===== src/rtl/jtag_dr_bank_if.sv =====
// TAP-side signal bundle for jtag_dr_bank: the TAP drives state flags and data,
// the bank returns tdo.
interface jtag_dr_bank_if #(
   parameter int unsigned IR_LENGTH = 4
);
   logic                 tck;
   logic                 tdi;
   logic [IR_LENGTH-1:0] ir;
   logic                 capture_dr;
   logic                 shift_dr;
   logic                 update_dr;
   logic                 tdo;

   modport master (output tck, tdi, ir, capture_dr, shift_dr, update_dr, input tdo);
   modport slave  (input tck, tdi, ir, capture_dr, shift_dr, update_dr, output tdo);
endinterface


===== src/rtl/jtag_dr_bank.sv =====
// IR-selected bank of JTAG data registers in the clk_50_ domain, with TAP
// synchronisers, bypass fallthrough, shift-length checking and update strobes.
module jtag_dr_bank #(
   parameter int unsigned IR_LENGTH   = 4,
   parameter int unsigned NCHAN       = 4,
   parameter int unsigned DR_WIDTH    = 32,
   parameter int unsigned SYNC_STAGES = 2,
   parameter int unsigned STRICT_LEN  = 1
) (
   input  logic                      clk_50_,
   input  logic                      rst_n,
   jtag_dr_bank_if.slave             tap,
   input  logic [NCHAN*DR_WIDTH-1:0] cap_data,
   output logic [NCHAN*DR_WIDTH-1:0] dr_out,
   output logic [NCHAN-1:0]          upd_strobe,
   output logic                      len_err,
   output logic                      busy
);
   localparam int unsigned CNT_W  = $clog2(DR_WIDTH + 2);
   localparam int unsigned SYNC_W = IR_LENGTH + 5;
   localparam logic [CNT_W-1:0] CNT_MAX  = CNT_W'(DR_WIDTH + 1);
   localparam logic [CNT_W-1:0] CNT_FULL = CNT_W'(DR_WIDTH);

   typedef enum logic [1:0] {StIdle, StShift, StUpd} state_e;

   state_e                    state_q;
   logic [SYNC_W-1:0]         sync_q [SYNC_STAGES];
   logic                      tck_prev_q;
   logic [DR_WIDTH-1:0]       sr_q;
   logic [CNT_W-1:0]          count_q;
   logic [IR_LENGTH-1:0]      sel_q;
   logic                      tdo_q;
   logic [NCHAN*DR_WIDTH-1:0] dr_out_q;
   logic [NCHAN-1:0]          upd_strobe_q;
   logic                      len_err_q;
   logic                      busy_q;

   logic                 s_tck, s_tdi, s_cap, s_shift, s_upd;
   logic [IR_LENGTH-1:0] s_ir;
   logic                 tck_rise, tck_fall;
   logic [DR_WIDTH-1:0]  cap_word;
   logic                 sel_is_chan;
   logic                 len_ok;

   assign {s_tck, s_tdi, s_cap, s_shift, s_upd, s_ir} = sync_q[SYNC_STAGES-1];
   assign tck_rise = s_tck & ~tck_prev_q;
   assign tck_fall = ~s_tck & tck_prev_q;
   assign len_ok   = (STRICT_LEN != 0) ? (count_q == CNT_FULL) : (count_q != '0);

   // Capture source follows the live synced ir; unmapped codes capture 0 (bypass).
   always_comb begin
      cap_word    = '0;
      sel_is_chan = 1'b0;
      for (int k = 0; k < NCHAN; k++) begin
         if (s_ir == IR_LENGTH'(k)) cap_word = cap_data[k*DR_WIDTH +: DR_WIDTH];
         if (sel_q == IR_LENGTH'(k)) sel_is_chan = 1'b1;
      end
   end

   always_ff @(posedge clk_50_) begin
      if (!rst_n) begin
         for (int i = 0; i < SYNC_STAGES; i++) sync_q[i] <= '0;
         tck_prev_q   <= 1'b0;
         state_q      <= StIdle;
         sr_q         <= '0;
         count_q      <= '0;
         sel_q        <= '0;
         tdo_q        <= 1'b0;
         dr_out_q     <= '0;
         upd_strobe_q <= '0;
         len_err_q    <= 1'b0;
         busy_q       <= 1'b0;
      end else begin
         sync_q[0] <= {tap.tck, tap.tdi, tap.capture_dr, tap.shift_dr, tap.update_dr, tap.ir};
         for (int i = 1; i < SYNC_STAGES; i++) sync_q[i] <= sync_q[i-1];
         tck_prev_q   <= s_tck;
         upd_strobe_q <= '0;
         len_err_q    <= 1'b0;

         if (tck_fall && state_q != StIdle) tdo_q <= sr_q[0];

         unique case (state_q)
            StIdle: begin
               if (tck_rise && s_cap) begin
                  sel_q   <= s_ir;
                  sr_q    <= cap_word;
                  count_q <= '0;
                  state_q <= StShift;
                  busy_q  <= 1'b1;
               end
            end
            StShift: begin
               if (tck_rise) begin
                  if (s_cap) begin
                     sel_q   <= s_ir;
                     sr_q    <= cap_word;
                     count_q <= '0;
                  end else if (s_upd) begin
                     state_q <= StUpd;
                  end else if (s_shift) begin
                     if (sel_is_chan) sr_q <= {s_tdi, sr_q[DR_WIDTH-1:1]};
                     else             sr_q[0] <= s_tdi;
                     if (count_q != CNT_MAX) count_q <= count_q + 1'b1;
                  end
               end
            end
            StUpd: begin
               // Bypass selections fall through silently.
               if (sel_is_chan) begin
                  if (len_ok) begin
                     for (int k = 0; k < NCHAN; k++) begin
                        if (sel_q == IR_LENGTH'(k)) begin
                           dr_out_q[k*DR_WIDTH +: DR_WIDTH] <= sr_q;
                           upd_strobe_q[k]                  <= 1'b1;
                        end
                     end
                  end else begin
                     len_err_q <= 1'b1;
                  end
               end
               state_q <= StIdle;
               busy_q  <= 1'b0;
            end
            default: begin
               state_q <= StIdle;
               busy_q  <= 1'b0;
            end
         endcase
      end
   end

   assign tap.tdo    = tdo_q;
   assign dr_out     = dr_out_q;
   assign upd_strobe = upd_strobe_q;
   assign len_err    = len_err_q;
   assign busy       = busy_q;
endmodule


===== src/flat_wrapper.sv =====
// flat-port wrapper written by rule: the top's interface ports become plain ports
module jtag_dr_bank_flat 
#(
   parameter int unsigned IR_LENGTH   = 4,
   parameter int unsigned NCHAN       = 4,
   parameter int unsigned DR_WIDTH    = 32,
   parameter int unsigned SYNC_STAGES = 2,
   parameter int unsigned STRICT_LEN  = 1
)
  (clk_50_, rst_n, cap_data, dr_out, upd_strobe, len_err, busy, tap_tck, tap_tdi, tap_ir, tap_capture_dr, tap_shift_dr, tap_update_dr, tap_tdo);
  jtag_dr_bank_if #(.IR_LENGTH(IR_LENGTH)) tap_i ();
  input  logic clk_50_;
  input  logic rst_n;
  input  logic [NCHAN*DR_WIDTH-1:0] cap_data;
  output logic [NCHAN*DR_WIDTH-1:0] dr_out;
  output logic [NCHAN-1:0] upd_strobe;
  output logic len_err;
  output logic busy;
  input wire logic [$bits(tap_i.tck)-1:0] tap_tck;
  input wire logic [$bits(tap_i.tdi)-1:0] tap_tdi;
  input wire logic [$bits(tap_i.ir)-1:0] tap_ir;
  input wire logic [$bits(tap_i.capture_dr)-1:0] tap_capture_dr;
  input wire logic [$bits(tap_i.shift_dr)-1:0] tap_shift_dr;
  input wire logic [$bits(tap_i.update_dr)-1:0] tap_update_dr;
  output wire logic [$bits(tap_i.tdo)-1:0] tap_tdo;
  assign tap_i.tck = tap_tck;
  assign tap_i.tdi = tap_tdi;
  assign tap_i.ir = tap_ir;
  assign tap_i.capture_dr = tap_capture_dr;
  assign tap_i.shift_dr = tap_shift_dr;
  assign tap_i.update_dr = tap_update_dr;
  assign tap_tdo = tap_i.tdo;
  jtag_dr_bank #(.IR_LENGTH(IR_LENGTH), .NCHAN(NCHAN), .DR_WIDTH(DR_WIDTH), .SYNC_STAGES(SYNC_STAGES), .STRICT_LEN(STRICT_LEN)) u_core (.clk_50_(clk_50_), .rst_n(rst_n), .tap(tap_i), .cap_data(cap_data), .dr_out(dr_out), .upd_strobe(upd_strobe), .len_err(len_err), .busy(busy));
endmodule

===== config.mk =====
export PLATFORM = ihp-sg13g2
export DESIGN_NAME = jtag_dr_bank_flat
export DESIGN_NICKNAME = d
export VERILOG_FILES = /design/src/rtl/jtag_dr_bank_if.sv /design/src/rtl/jtag_dr_bank.sv /design/src/flat_wrapper.sv
export SDC_FILE = /design/constraint.sdc
export NUM_CORES = 1
export LEC_CHECK = 0
export BUFFER_PORTS_ARGS = -buffer_cell sg13g2_buf_2
export CORE_UTILIZATION = 58
export CTS_CLUSTER_SIZE = 6
export DETAILED_ROUTE_END_ITERATION = 8
export PLACE_DENSITY = 0.88
export SETUP_SLACK_MARGIN = 0.3
export SYNTH_ARGS = -nofsm -noshare
export SYNTH_HDL_FRONTEND = slang
export SYNTH_SLANG_ARGS = --single-unit

===== constraint.sdc =====
create_clock -name clk_50_ -period 2.1 [get_ports clk_50_]
set_clock_uncertainty 0.1 [all_clocks]
set_input_delay 0.42 -clock clk_50_ [delete_from_list [all_inputs] [get_ports clk_50_]]
set_output_delay 0.42 -clock clk_50_ [all_outputs]
set_load 0.01 [all_outputs]

* After elaboration in Yosys (flattened, before gate mapping)
Memories as Yosys holds them, arrays and structs flattened.
Cells that the tools add are included.
** Word-level totals
- Register bits after elaboration :: 180
- Bits in writable memories :: 18
- Bits of input ports :: 139
- Output and inout port bits :: 135
- Memories :: 1
** Memories
- u_core.sync_q :: depth 2, width 9, read ports 2, clocked after Yosys merged registers in 0, write ports 2, line jtag_dr_bank.sv:27 : logic [SYNC_W-1:0] sync_q [SYNC_STAGES];
** Cells by class
- Add/subtract/negate cells :: 1
- Equal/unequal tests :: 19
- Muxes and demuxes :: 42
- Bitwise logic cells :: 7
- Reductions and logical operators :: 19
** Operators with widths (count)
- $mux 32 :: 9
- $pmux 32 s2 :: 1
- $mux 6 :: 6
- $mux 31 :: 1
- $reduce_and 4->1 :: 7
- $mux 9 :: 2
- $eq 4x2->1 const B :: 4
- $mux 1 :: 12
- $mux 4 :: 3
- $pmux 6 s2 :: 1
- $reduce_and 6->1 :: 2
- $ne 3x1->1 const B :: 3
- $eq 4x1->1 const B :: 2
- $logic_not 4->1 :: 2
- $mux 2 :: 4
- $ne 2x1->1 const B :: 4
- $pmux 4 s2 :: 1
- $add 6x1->6 const B :: 1
- $eq 6x6->1 const B :: 1
- $ne 6x6->1 const B :: 1
- $reduce_and 5->1 :: 1
- $pmux 2 s2 :: 1
- $reduce_bool 2->1 :: 2
- $ne 3x2->1 const B :: 1
- 11 further kinds :: 16

* Longest topological paths before layout
Gate-level depths: netlist of the first run.
- Depth after elaboration :: 11
- Mapped depth :: 8
- Gate-level depth less buffers :: 5

* Least setup slack after synthesis of the first run
Ideal clock, no wire load.
- Kind :: flip-flop to flip-flop
- From :: register u_core.count_q[2]
- To :: register u_core.dr_out_q[100] (netlist: u_core.dr_out[100])
- Arrival time :: 1.135 ns
- Data required time :: 1.883 ns
- Setup slack :: 0.748 ns
- Stages on the path, launching flop included :: 9
- Path buffers :: 3
- Clock period less this slack :: 1.352 ns
- Cell sequence :: dfrbpq_1 -> nor4_2 -> nand3_1 -> buf_4 -> or4_1 -> buf_8 -> buf_8 -> mux2_1 -> and2_1
** On the way
- Longest elaborated chain between the ends :: 2
** Ends and longest elaborated chain
- start, declared :: line jtag_dr_bank.sv:30 : logic [CNT_W-1:0] count_q;
- start signal, assigned :: line jtag_dr_bank.sv:103 : if (count_q != CNT_MAX) count_q <= count_q + 1'b1;
- $eq 6x6->1 :: line jtag_dr_bank.sv:48 : assign len_ok = (STRICT_LEN != 0) ? (count_q == CNT_FULL) : (count_q != '0);
- $reduce_and 4->1 (no line)
- end signal, assigned by index :: line jtag_dr_bank.sv:113 : dr_out_q[k*DR_WIDTH +: DR_WIDTH] <= sr_q;
- end, declared :: line jtag_dr_bank.sv:33 : logic [NCHAN*DR_WIDTH-1:0] dr_out_q;
No other way between the ends.
A chain may end at the register's enable or synchronous reset.

* Worst setup path after layout of the first run
- From :: register u_core.count_q[1]
- To :: register u_core.dr_out_q[93] (netlist: u_core.dr_out[93])
The elaborated chain is that of the path after synthesis.

==> qor.csv, run 1 <==
stage;metric;value;unit
min_path;worstHoldStart;tap_tck;
drt;vias;8682;
clock_network;path_clk_slew;0.03;ns
yosys;synth-compound-area-share;0.127;
die;fp.dieArea;0.0439;mm2
placement;dpl.hpwl;34500;um
pwr;power_per_cell_area;389;mW/mm2
min_path;hp-class;in2reg;
sta;min_period_over_period;0.833;
critical_path;critPathKind;reg2reg;
clock_network;cts_buffer_depth;3;
yosys;ys_warn_count;1;
global_routing;grt_max_degree;17;
critical_path;worstSetupEndpointType;flop;
final_layout;final_common_cell;buf_2;
yosys;muxShareOfSynthArea;0.0566;
drt;first_pass_iters;5;
yosys;ys_seq_elements;198;
die;taps;0;
outcome;status;finished with violations;
die;fp.dieH;210;um
critical_path;crit_fanout;8;
die;ios;274;
global_routing;grtUsageTotal;0.129;
drt;viasPerCell;5.63;
yosys;synth-xor-area-share;0.00164;
placement;gp_congestion;0.607;
global_routing;grt_pass1_vias;8564;
pwr;power.leakage;581;nW
final_layout;final_cell_mix;buf_2 (292), dfrbpq_1 (198), tiehi (198), nand2_1 (151), a21oi_1 (127);
sta;final_hold_viol_count;0;
yosys;synth_top_area_cell;dfrbpq_1;
drt;wire_per_inst;28.4;um
clock_network;cts-buffers-inserted;49;
sta;fin_setup_tns;0;ns
clock_network;cts_max_level;5;
sta;slew_headroom;0.825;
die;start_util;0.596;
sta;max_slew.worst_pin.slew;0.439;ns
final_layout;multi_input_area;0.00670;mm2
sta;max_clock_freq;0.572;GHz
placement;numPortBuffers;273;
critical_path;startpoint_type;flop;
pwr;ir_drop;0.00700;V
sta;rsz0062_at_grt;false;
clock_network;root_buffer;buf_8;
clock_network;cts_tree;done;
final_layout;register_area;0.00970;mm2
final_layout;instances_no_fill;1543;
flow_run;cap_violations;0;
yosys;syn_area_per_cell;17.6;um2
yosys;syn_inst;1004;
drt;drt_iter0_markers;531;
global_routing;antenna_found_initial;0;
global_routing;grt_pass1_wl;64300;um
sta;drv_fanout;1;
clock_network;worst_skew_pair.late_latency;0.37;ns
yosys;synth_comb_area_leader;simple AND/OR/NAND/NOR gates;
clock_network;cts.sinks;198;
yosys;syn-cell-area;0.0177;mm2
critical_path;cp.required;2.24;ns
final_layout;diodes;0;
yosys;synth_cell_type_count;30;
critical_path;r2r_cells;9;
global_routing;gr-total-overflow;0;
outcome;violations;max-fanout violations;
die;dieWidth;210;um
yosys;synth.yosys.seq_area_share;0.549;
die;coreArea;0.0296;mm2
final_layout;drive_gt1_frac;0.229;
placement;dp_cells;1479;
critical_path;regToRegSetupSlack;0.35;ns
yosys;synth_top_cell_area_share;0.549;
yosys;yosys.area_share.simple;0.193;
final_layout;n_fill_cell;1218;
min_path;min_to;u_core.sync_q[0][8];
final_layout;final_cell_area;0.0229;mm2
min_path;worstHoldPathCells;2;
sta;maxSlewViolCount;0;
critical_path;crit_arrival;1.89;ns
drt;route.detailed.drc;0;
critical_path;r2r_start;u_core.count_q[1];
critical_path;r2r-end;u_core.dr_out[93];
yosys;synth_area_leaders;dfrbpq_1 (55%), a21oi_1 (6.5%), nand2_1 (6.2%);
sta;final.min_clock_period;1.75;ns
final_layout;fin_nets;1678;
die;rows;45;
drt;wirelength;43900;um
placement;dpl_cell_area;0.0213;mm2
final_layout;syn_to_final_growth;29.8;%
sta;setup_viol;0;
drt;ant_nets;0;
-- final cells by class --
type | instances | area share
clock inverter | 6 | 0.00142
multi-input combinational | 680 | 0.292
clock buffer | 49 | 0.0656
inverter | 17 | 0.00404
timing repair buffer | 395 | 0.151
sequential | 198 | 0.423
tie | 198 | 0.0627
-- synthesized netlist by cell type --
master	n
dfrbpq_1	198
nand2_1	151
a21oi_1	127
nand2b_1	105
buf_1	74
and2_1	56
mux2_1	53
o21ai_1	43
a22oi_1	35
buf_8	22
nand3_1	20
inv_1	17
a21o_1	16
nor2_1	16
nand4_1	11
and3_1	10
a221oi_1	8
buf_2	8
nor4_1	7
or2_1	5
buf_4	4
nor2b_1	3
nor3_1	3
nor4_2	3
nor2_2	2
or4_1	2
xor2_1	2
mux4_1	1
nand3b_1	1
tiehi	1
-- per-layer routing --
metal   global-route usage  routed length, um  up-vias
Metal1                   -                  -     4405
Metal2               0.339              23200     3946
Metal3               0.188              18100      329
Metal4             0.00721               2590        2
Metal5                   0                 19        -
-- power breakdown --
group / internal, mW / switching, mW
sequential: 5.13 / 0.0116
clock: 2.27 / 1.16
combinational: 0.147 / 0.194
total: 7.54 / 1.37
-- critical path: stages, from the launching register on --
cell and delay (ns):
dfrbpq_1 0.20, nor4_2 0.17, nand3_1 0.21, buf_2 0.16, nor4_1 0.16, buf_4 0.18
buf_1 0.12, buf_4 0.13, nand2_1 0.06, a21oi_1 0.11
-- worst max-delay path by stage --
stage,start,to,slack (ns),cells past startpoint
floorplan,u_core.count_q[2],u_core.dr_out[100],0.75,8
global placement,u_core.count_q[2],u_core.dr_out[15],0.25,8
detailed placement,u_core.count_q[1],u_core.dr_out[12],0.19,8
CTS,u_core.count_q[1],u_core.dr_out[62],0.28,9
global route,u_core.count_q[1],u_core.dr_out[93],0.26,9
finish,u_core.count_q[1],u_core.dr_out[93],0.35,9
-- cells by family (layout without fill, tap and decap cells) --
logic type      count (synthesis)  after routing
compound gates                229            229
xor+xnor                        2              2
buf+inv                       125            467
flops                         198            198
mux                            54             54
other cells                     1            198
simple gates                  395            395
-- repair_timing --
| item | 4_1_cts | 5_1_grt |
|---|---|---|
| hold buffers | 0 | 0 |
| resized for setup | 2 | 19 |
| setup buffers | 1 | 8 |
| setup endpoints to repair | 28 | 79 |
| pin swaps | 1 | 6 |
| endpoints found under the hold margin | 0 | 0 |
-- sequential cells by signal, indices dropped and copies added (netlist names) --
| name | cells |
|---|---|
| u_core.upd_strobe | 4 |
| u_core.sel_q | 4 |
| u_core.sr_q | 32 |
| u_core.busy | 1 |
| u_core.sync_q | 18 |
| u_core.count_q | 6 |
| u_core.state_q | 2 |
| u_core.tck_prev_q | 1 |
| u_core.tap.tdo | 1 |
| u_core.dr_out | 128 |
| u_core.len_err | 1 |
-- per-stage QoR --
stage,setup slack (ns),utilization,hold slack (ns),total power [mW]
final,0.351,0.774,0.102,8.91
after global routing,0.262,0.774,0.0761,9.11
after floorplan,0.748,-,0.149,5.36
after CTS,0.284,0.770,0.0809,8.91
after detailed placement,0.190,0.717,0.153,5.51
after global placement,0.252,0.717,0.150,5.50
Power figures use the tool's default switching activity.
==> inputs of run 2 (changes only) <==
- CORE_UTILIZATION: 58 -> 54
- PLACE_DENSITY: 0.88 -> 0.82
- clock period: 2.1 -> 1.65 ns (I/O delays scaled with it)
==> qor.csv, run 2 (synthesis gave the netlist of run 1 again) <==
stage;metric;value;unit;change
outcome;status;finished with violations;;
outcome;violations;max-fanout violations;;
clock_network;worst_skew_pair.late_latency;0.38;ns;about the same
placement;gp_congestion;0.583;;-3.9%
global_routing;grt_pass1_vias;9190;;+7.3%
final_layout;syn_to_final_growth;48.6;%;
final_layout;drive_gt1_frac;0.364;;+0.135
die;ios;274;;unchanged
critical_path;cp_slowest_cell;dfrbpq_2;;
critical_path;path_delay_family;buffers and inverters;;
clock_network;path_clk_slew;0.03;ns;about the same
critical_path;worst-path-stages;11;;+2
final_layout;fin_nets;1767;;+5.3%
sta;slew_headroom;0.893;;+0.0682
sta;final_hold_viol_count;0;;unchanged
pwr;power;11.5;mW;+29%
critical_path;critPathKind;reg2reg;;
critical_path;crit_fanout;7;;-1
clock_network;cts.sinks;198;;unchanged
pwr;power_per_cell_area;437;mW/mm2;+12%
final_layout;final_cell_mix;buf_2 (302), tiehi (198), dfrbpq_1 (187), nand2b_1 (102), buf_1 (97);;
critical_path;cp.required;1.78;ns;-0.46 ns
critical_path;path_buf_inv;6;;+2
global_routing;antenna_found_initial;0;;unchanged
placement;dpl_cell_area;0.0214;mm2;+0.74%
drt;first_pass_iters;5;;unchanged
sta;setup_viol;0;;unchanged
clock_network;root_buffer;buf_8;;
sta;maxSlewViolCount;0;;unchanged
global_routing;grtUsageTotal;0.129;;+0.000133
global_routing;grt_max_degree;17;;unchanged
pwr;power.leakage;624;nW;+7.4%
critical_path;critical-path-max-stage-delay;0.19;ns;-0.02 ns
critical_path;r2r_start;u_core.sel_q[3];;
die;coreArea;0.0321;mm2;+8.2%
drt;ant_nets;0;;unchanged
critical_path;startpoint;u_core.sel_q[3];;
global_routing;grt_pass1_wl;68000;um;+5.7%
pwr;ir_drop;0.00787;V;+12%
drt;route.detailed.drc;0;;unchanged
critical_path;regToRegSetupSlack;0.05;ns;-0.31 ns
sta;hold_ws;0.0607;ns;-0.0409 ns
die;fp.dieArea;0.0466;mm2;+6.1%
placement;numPortBuffers;273;;unchanged
critical_path;endpoint;u_core.dr_out[68];;
global_routing;gr-total-overflow;0;;unchanged
final_layout;diodes;0;;unchanged
sta;rsz0062_at_grt;true;;
clock_network;cts_buffer_depth;3;;unchanged
placement;dpl.hpwl;34400;um;-0.38%
die;dieWidth;216;um;+3.0%
sta;drv_fanout;1;;unchanged
critical_path;r2r-end;u_core.dr_out[68];;
min_path;hp-class;in2reg;;
critical_path;worstSetupEndpointType;flop;;
sta;max_clock_freq;0.623;GHz;+9.0%
drt;wire_per_inst;31.4;um;+10%
drt;vias;9564;;+10%
clock_network;cts_max_level;5;;unchanged
die;start_util;0.551;;-0.0451
clock_network;cts_tree;done;;
die;rows;47;;+4.4%
final_layout;largest_reg_flops;128;;unchanged
drt;drt-metal2-wl;27900;um;+20%
drt;metal4_length;3480;um;+34%
drt;wirelength;51300;um;+17%
drt;drt_iter0_markers;717;;+35%
flow_run;cap_violations;0;;unchanged
die;taps;0;;unchanged
critical_path;r2r_cells;11;;+2
drt;wl_metal3;19900;um;+10%
sta;min_period_over_period;0.973;;+0.140
sta;final.min_clock_period;1.60;ns;-0.144 ns
critical_path;crit_arrival;1.74;ns;-0.15 ns
die;fp.dieH;216;um;+3.0%
final_layout;final_common_cell;buf_2;;
critical_path;startpoint_type;flop;;
drt;viasPerCell;5.86;;+4.2%
final_layout;final_cell_area;0.0263;mm2;+14%
critical_path;cp_cell_sequence;nor2_2 -> buf_1 -> nand3_1 -> buf_2 -> buf_1 -> nor4_2 -> buf_2 -> buf_16 -> buf_16 -> nand2_1 -> a21oi_1;;
clock_network;cts-buffers-inserted;49;;unchanged
sta;max_slew.worst_pin.slew;0.268;ns;-0.171 ns
==> run 2: cell count changes in the layout (fill, tap and decap cells not counted), sizes merged <==
cell / previous run / this run
buf: 444 / 524
dlygate4sd3: 0 / 9
==> run 2: cell type report <==
cell class                 count  area (um2)
clock buffer                  49        1500
clock inverter                 6        32.7
inverter                      17        96.2
tie                          198        1440
timing repair buffer         484        6120
sequential                   198        9720
multi-input combinational    680        7340
fill                        1115        5810
==> run 2: metrics by stage <==
step           cells  setup WS [ns]  TNS [ns]  utilization
2_1_floorplan   1201          0.307         0            -
3_3_place_gp    1489         0.0200         0        0.668
3_5_place_dp    1489        -0.0382   -0.0750        0.668
4_1_cts         1598          0.230         0        0.765
5_1_grt         1632       -0.00720  -0.00720        0.819
6_report        1632         0.0451         0        0.819
==> run 2: where the power goes <==
group	switching [mW]	internal, mW
logic	0.285	0.229
registers	0.0171	6.53
clock network	1.52	2.89
==> run 2: how the worst min path moves through the flow <==
stage,startpoint,end,cells after the start
floorplan,u_core.sync_q[0][1],u_core.sync_q[0][10],1
global placement,u_core.sync_q[0][0],u_core.sync_q[0][9],1
detailed placement,u_core.sync_q[0][3],u_core.sync_q[0][12],1
CTS,tap_ir[1],u_core.sync_q[0][1],2
global route,rst_n,u_core.sync_q[0][8],2
finish,rst_n,u_core.sync_q[0][8],2
==> run 2: worst reg2reg max path, delay by kind of cell (launching register included) <==
family | cells | stage delay, ns
AND/OR/NAND/NOR | 4 | 0.40
buffers and inverters | 6 | 0.66
AO/OA/AOI/OAI | 1 | 0.14
flip-flops | 1 | 0.19
==> run 2: layer usage <==
layer / up-vias / GRT usage / part of all wire
Metal1: 4608 / - / -
Metal2: 4473 / 0.342 / 0.54
Metal3: 483 / 0.185 / 0.39
Metal4: 0 / 0.00712 / 0.068
Metal5: - / 0 / 0
==> run 2: timing repair <==
item,4_1_cts,5_1_grt
pin swaps,53,94
hold buffers,8,1
hold endpoints to repair,8,1
setup endpoints to repair,164,163
resized for setup,152,194
cloned,0,0
setup buffers,46,33
==> inputs of run 3 (changes only) <==
- ABC_AREA: unset -> 1
- CORE_UTILIZATION: 54 -> 55
==> qor.csv, run 3 <==
stage;metric;value;unit;change
yosys;syn_inst;1261;;+26%
critical_path;crit_arrival;1.57;ns;-0.17 ns
global_routing;antenna_found_initial;0;;unchanged
final_layout;fin_nets;2015;;+14%
clock_network;path_clk_slew;0.03;ns;about the same
yosys;syn_area_per_cell;15.3;um2;-13%
final_layout;diodes;0;;unchanged
die;ios;274;;unchanged
drt;wire_per_inst;27.4;um;-13%
outcome;status;finished with violations;;
placement;dpl.hpwl;38600;um;+12%
critical_path;regToRegSetupSlack;0.22;ns;+0.18 ns
yosys;ys_warn_count;1;;unchanged
die;dieWidth;223;um;+3.1%
sta;rsz0062_at_grt;true;;
sta;maxSlewViolCount;0;;unchanged
yosys;synth_top_area_cell;dfrbpq_1;;
sta;max_clock_freq;0.700;GHz;+12%
sta;drv_fanout;1;;unchanged
critical_path;r2r_start;u_core.count_q[2];;
flow_run;cap_violations;0;;unchanged
yosys;syn-cell-area;0.0193;mm2;+9.5%
drt;vias;10739;;+12%
drt;drt_iter0_markers;875;;+22%
yosys;yosys.cell_count.top_type;dfrbpq_1;;
placement;gp_congestion;0.512;;-12%
final_layout;syn_to_final_growth;35.7;%;
drt;ant_nets;0;;unchanged
sta;fin_setup_tns;0;ns;unchanged
yosys;synth_cell_type_count;25;;-17%
die;fp.dieH;223;um;+3.1%
die;fp.dieArea;0.0495;mm2;+6.3%
die;start_util;0.558;;+0.00711
yosys;synth_top_cell_area_share;0.501;;-0.0478
sta;setup_viol;0;;unchanged
global_routing;grt_pass1_vias;10052;;+9.4%
clock_network;cts-buffers-inserted;49;;unchanged
sta;max_slew.worst_pin.slew;0.227;ns;-0.0408 ns
die;coreArea;0.0347;mm2;+8.1%
final_layout;final_common_cell;buf_2;;
yosys;yosys-top-cells-count;dfrbpq_1 (198), a21oi_1 (172), nand2_1 (135), nand3_1 (135), o21ai_1 (102);;
sta;min_period_over_period;0.865;;-0.107
final_layout;fin_util;0.757;;-0.0614
global_routing;grt_pass1_wl;72800;um;+7.2%
clock_network;root_buffer;buf_8;;
yosys;synth.yosys.seq_area_share;0.501;;-0.0478
critical_path;startpoint_type;flop;;
drt;viasPerCell;5.71;;-2.5%
yosys;synth_area_leaders;dfrbpq_1 (50%), a21oi_1 (8.1%), nand3_1 (6.3%);;
clock_network;cts.sinks;198;;unchanged
min_path;hp-class;reg2reg;;
drt;route.detailed.drc;0;;unchanged
critical_path;startpoint;u_core.count_q[2];;
critical_path;critPathKind;reg2reg;;
drt;wirelength;51400;um;+0.32%
global_routing;grtUsageTotal;0.128;;-0.000914
sta;slew_headroom;0.910;;+0.0163
pwr;power.leakage;735;nW;+18%
final_layout;largest_reg_flops;128;;unchanged
sta;final_hold_viol_count;0;;unchanged
critical_path;r2r-end;u_core.dr_out[105];;
die;taps;0;;unchanged
critical_path;cp.required;1.79;ns;about the same
critical_path;crit_fanout;6;;-1
clock_network;cts_tree;done;;
clock_network;worst_skew_pair.late_latency;0.37;ns;about the same
drt;first_pass_iters;4;;-1
critical_path;r2r_cells;11;;unchanged
critical_path;endpoint;u_core.dr_out[105];;
final_layout;drive_gt1_frac;0.309;;-0.0549
placement;numPortBuffers;273;;unchanged
clock_network;cts_max_level;5;;unchanged
global_routing;gr-total-overflow;0;;unchanged
pwr;power_per_cell_area;437;mW/mm2;about the same
global_routing;grt_max_degree;17;;unchanged
yosys;synth_flop_cell;dfrbpq_1;;
clock_network;cts_buffer_depth;3;;unchanged
sta;final.min_clock_period;1.43;ns;-0.177 ns
die;rows;49;;+4.3%
critical_path;worstSetupEndpointType;flop;;
yosys;ys_seq_elements;198;;unchanged
outcome;violations;max-fanout violations;;
final_layout;final_cell_mix;buf_2 (316), tiehi (198), dfrbpq_1 (192), a21oi_1 (153), nand3_1 (135);;
pwr;ir_drop;0.00583;V;-26%
-- run 3: area by class of cell --
type                       count  area (um2)
clock buffer                  49        1500
clock inverter                 6        32.7
fill                        1441        8420
inverter                     106         615
multi-input combinational    818        7460
sequential                   198        9710
tie                          198        1440
timing repair buffer         505        5500
-- run 3: cell families (layout without fill, tap and decap cells) --
family	count (synthesis)	count (layout)	share of synthesized area
other cells	1	198	0.000375
compound gates	275	275	0.129
flops	198	198	0.501
simple gates	543	543	0.247
buf+inv	244	666	0.122
-- run 3: critical path: stages (launching register included) --
cell      delay (ns)
dfrbpq_2        0.19
nand2b_1        0.09
nor2_2          0.08
nand2_2         0.07
nor2_2          0.11
buf_2           0.11
buf_8           0.08
buf_16          0.07
buf_16          0.07
buf_16          0.07
nand3_1         0.13
a21oi_1         0.12
-- run 3: repair_timing --
item / in CTS / in global routing
hold endpoints to repair: 9 / 0
gates resized for setup: 52 / 165
endpoints found under the setup margin: 154 / 162
setup buffers: 22 / 40
hold buffers: 9 / 0
pin swaps: 12 / 59
-- run 3: routing by layer --
| layer | vias to the layer above | global-route usage | wire length [um] |
|---|---|---|---|
| Metal5 | - | 0 | 10 |
| Metal1 | 5336 | - | - |
| Metal4 | 4 | 0.00621 | 4160 |
| Metal2 | 4849 | 0.339 | 27200 |
| Metal3 | 550 | 0.185 | 20000 |
-- run 3: worst min path at each step --
stage	cells after the start	slack [ns]	end	startpoint
floorplan	2	0.14	u_core.sync_q[0][10]	u_core.sync_q[0][1]
global placement	2	0.14	u_core.sync_q[0][9]	u_core.sync_q[0][0]
detailed placement	2	0.15	u_core.sync_q[0][14]	u_core.sync_q[0][5]
CTS	2	0.15	u_core.sync_q[0][14]	u_core.sync_q[0][5]
global route	2	0.17	u_core.sync_q[0][17]	u_core.sync_q[0][8]
finish	2	0.15	u_core.sync_q[0][14]	u_core.sync_q[0][5]
-- run 3: metrics by stage --
stage               cell area, um2  total power [mW]  worst slack, ns  hold slack, ns  instances
floorplan                    20800              6.88            0.480           0.141       1458
global placement             22900              7.08            0.167           0.143       1753
detailed placement           22900              7.09           0.0577           0.146       1754
CTS                          24900              11.4            0.274           0.154       1840
global route                 26300              11.8            0.183           0.168       1880
finish                       26300              11.5            0.222           0.155       1880
-- run 3: power by group --
| group | switching (mW) | internal [mW] |
|---|---|---|
| clock | 1.47 | 2.89 |
| combinational | 0.318 | 0.243 |
| sequential | 0.0265 | 6.54 |
| total | 1.82 | 9.67 |
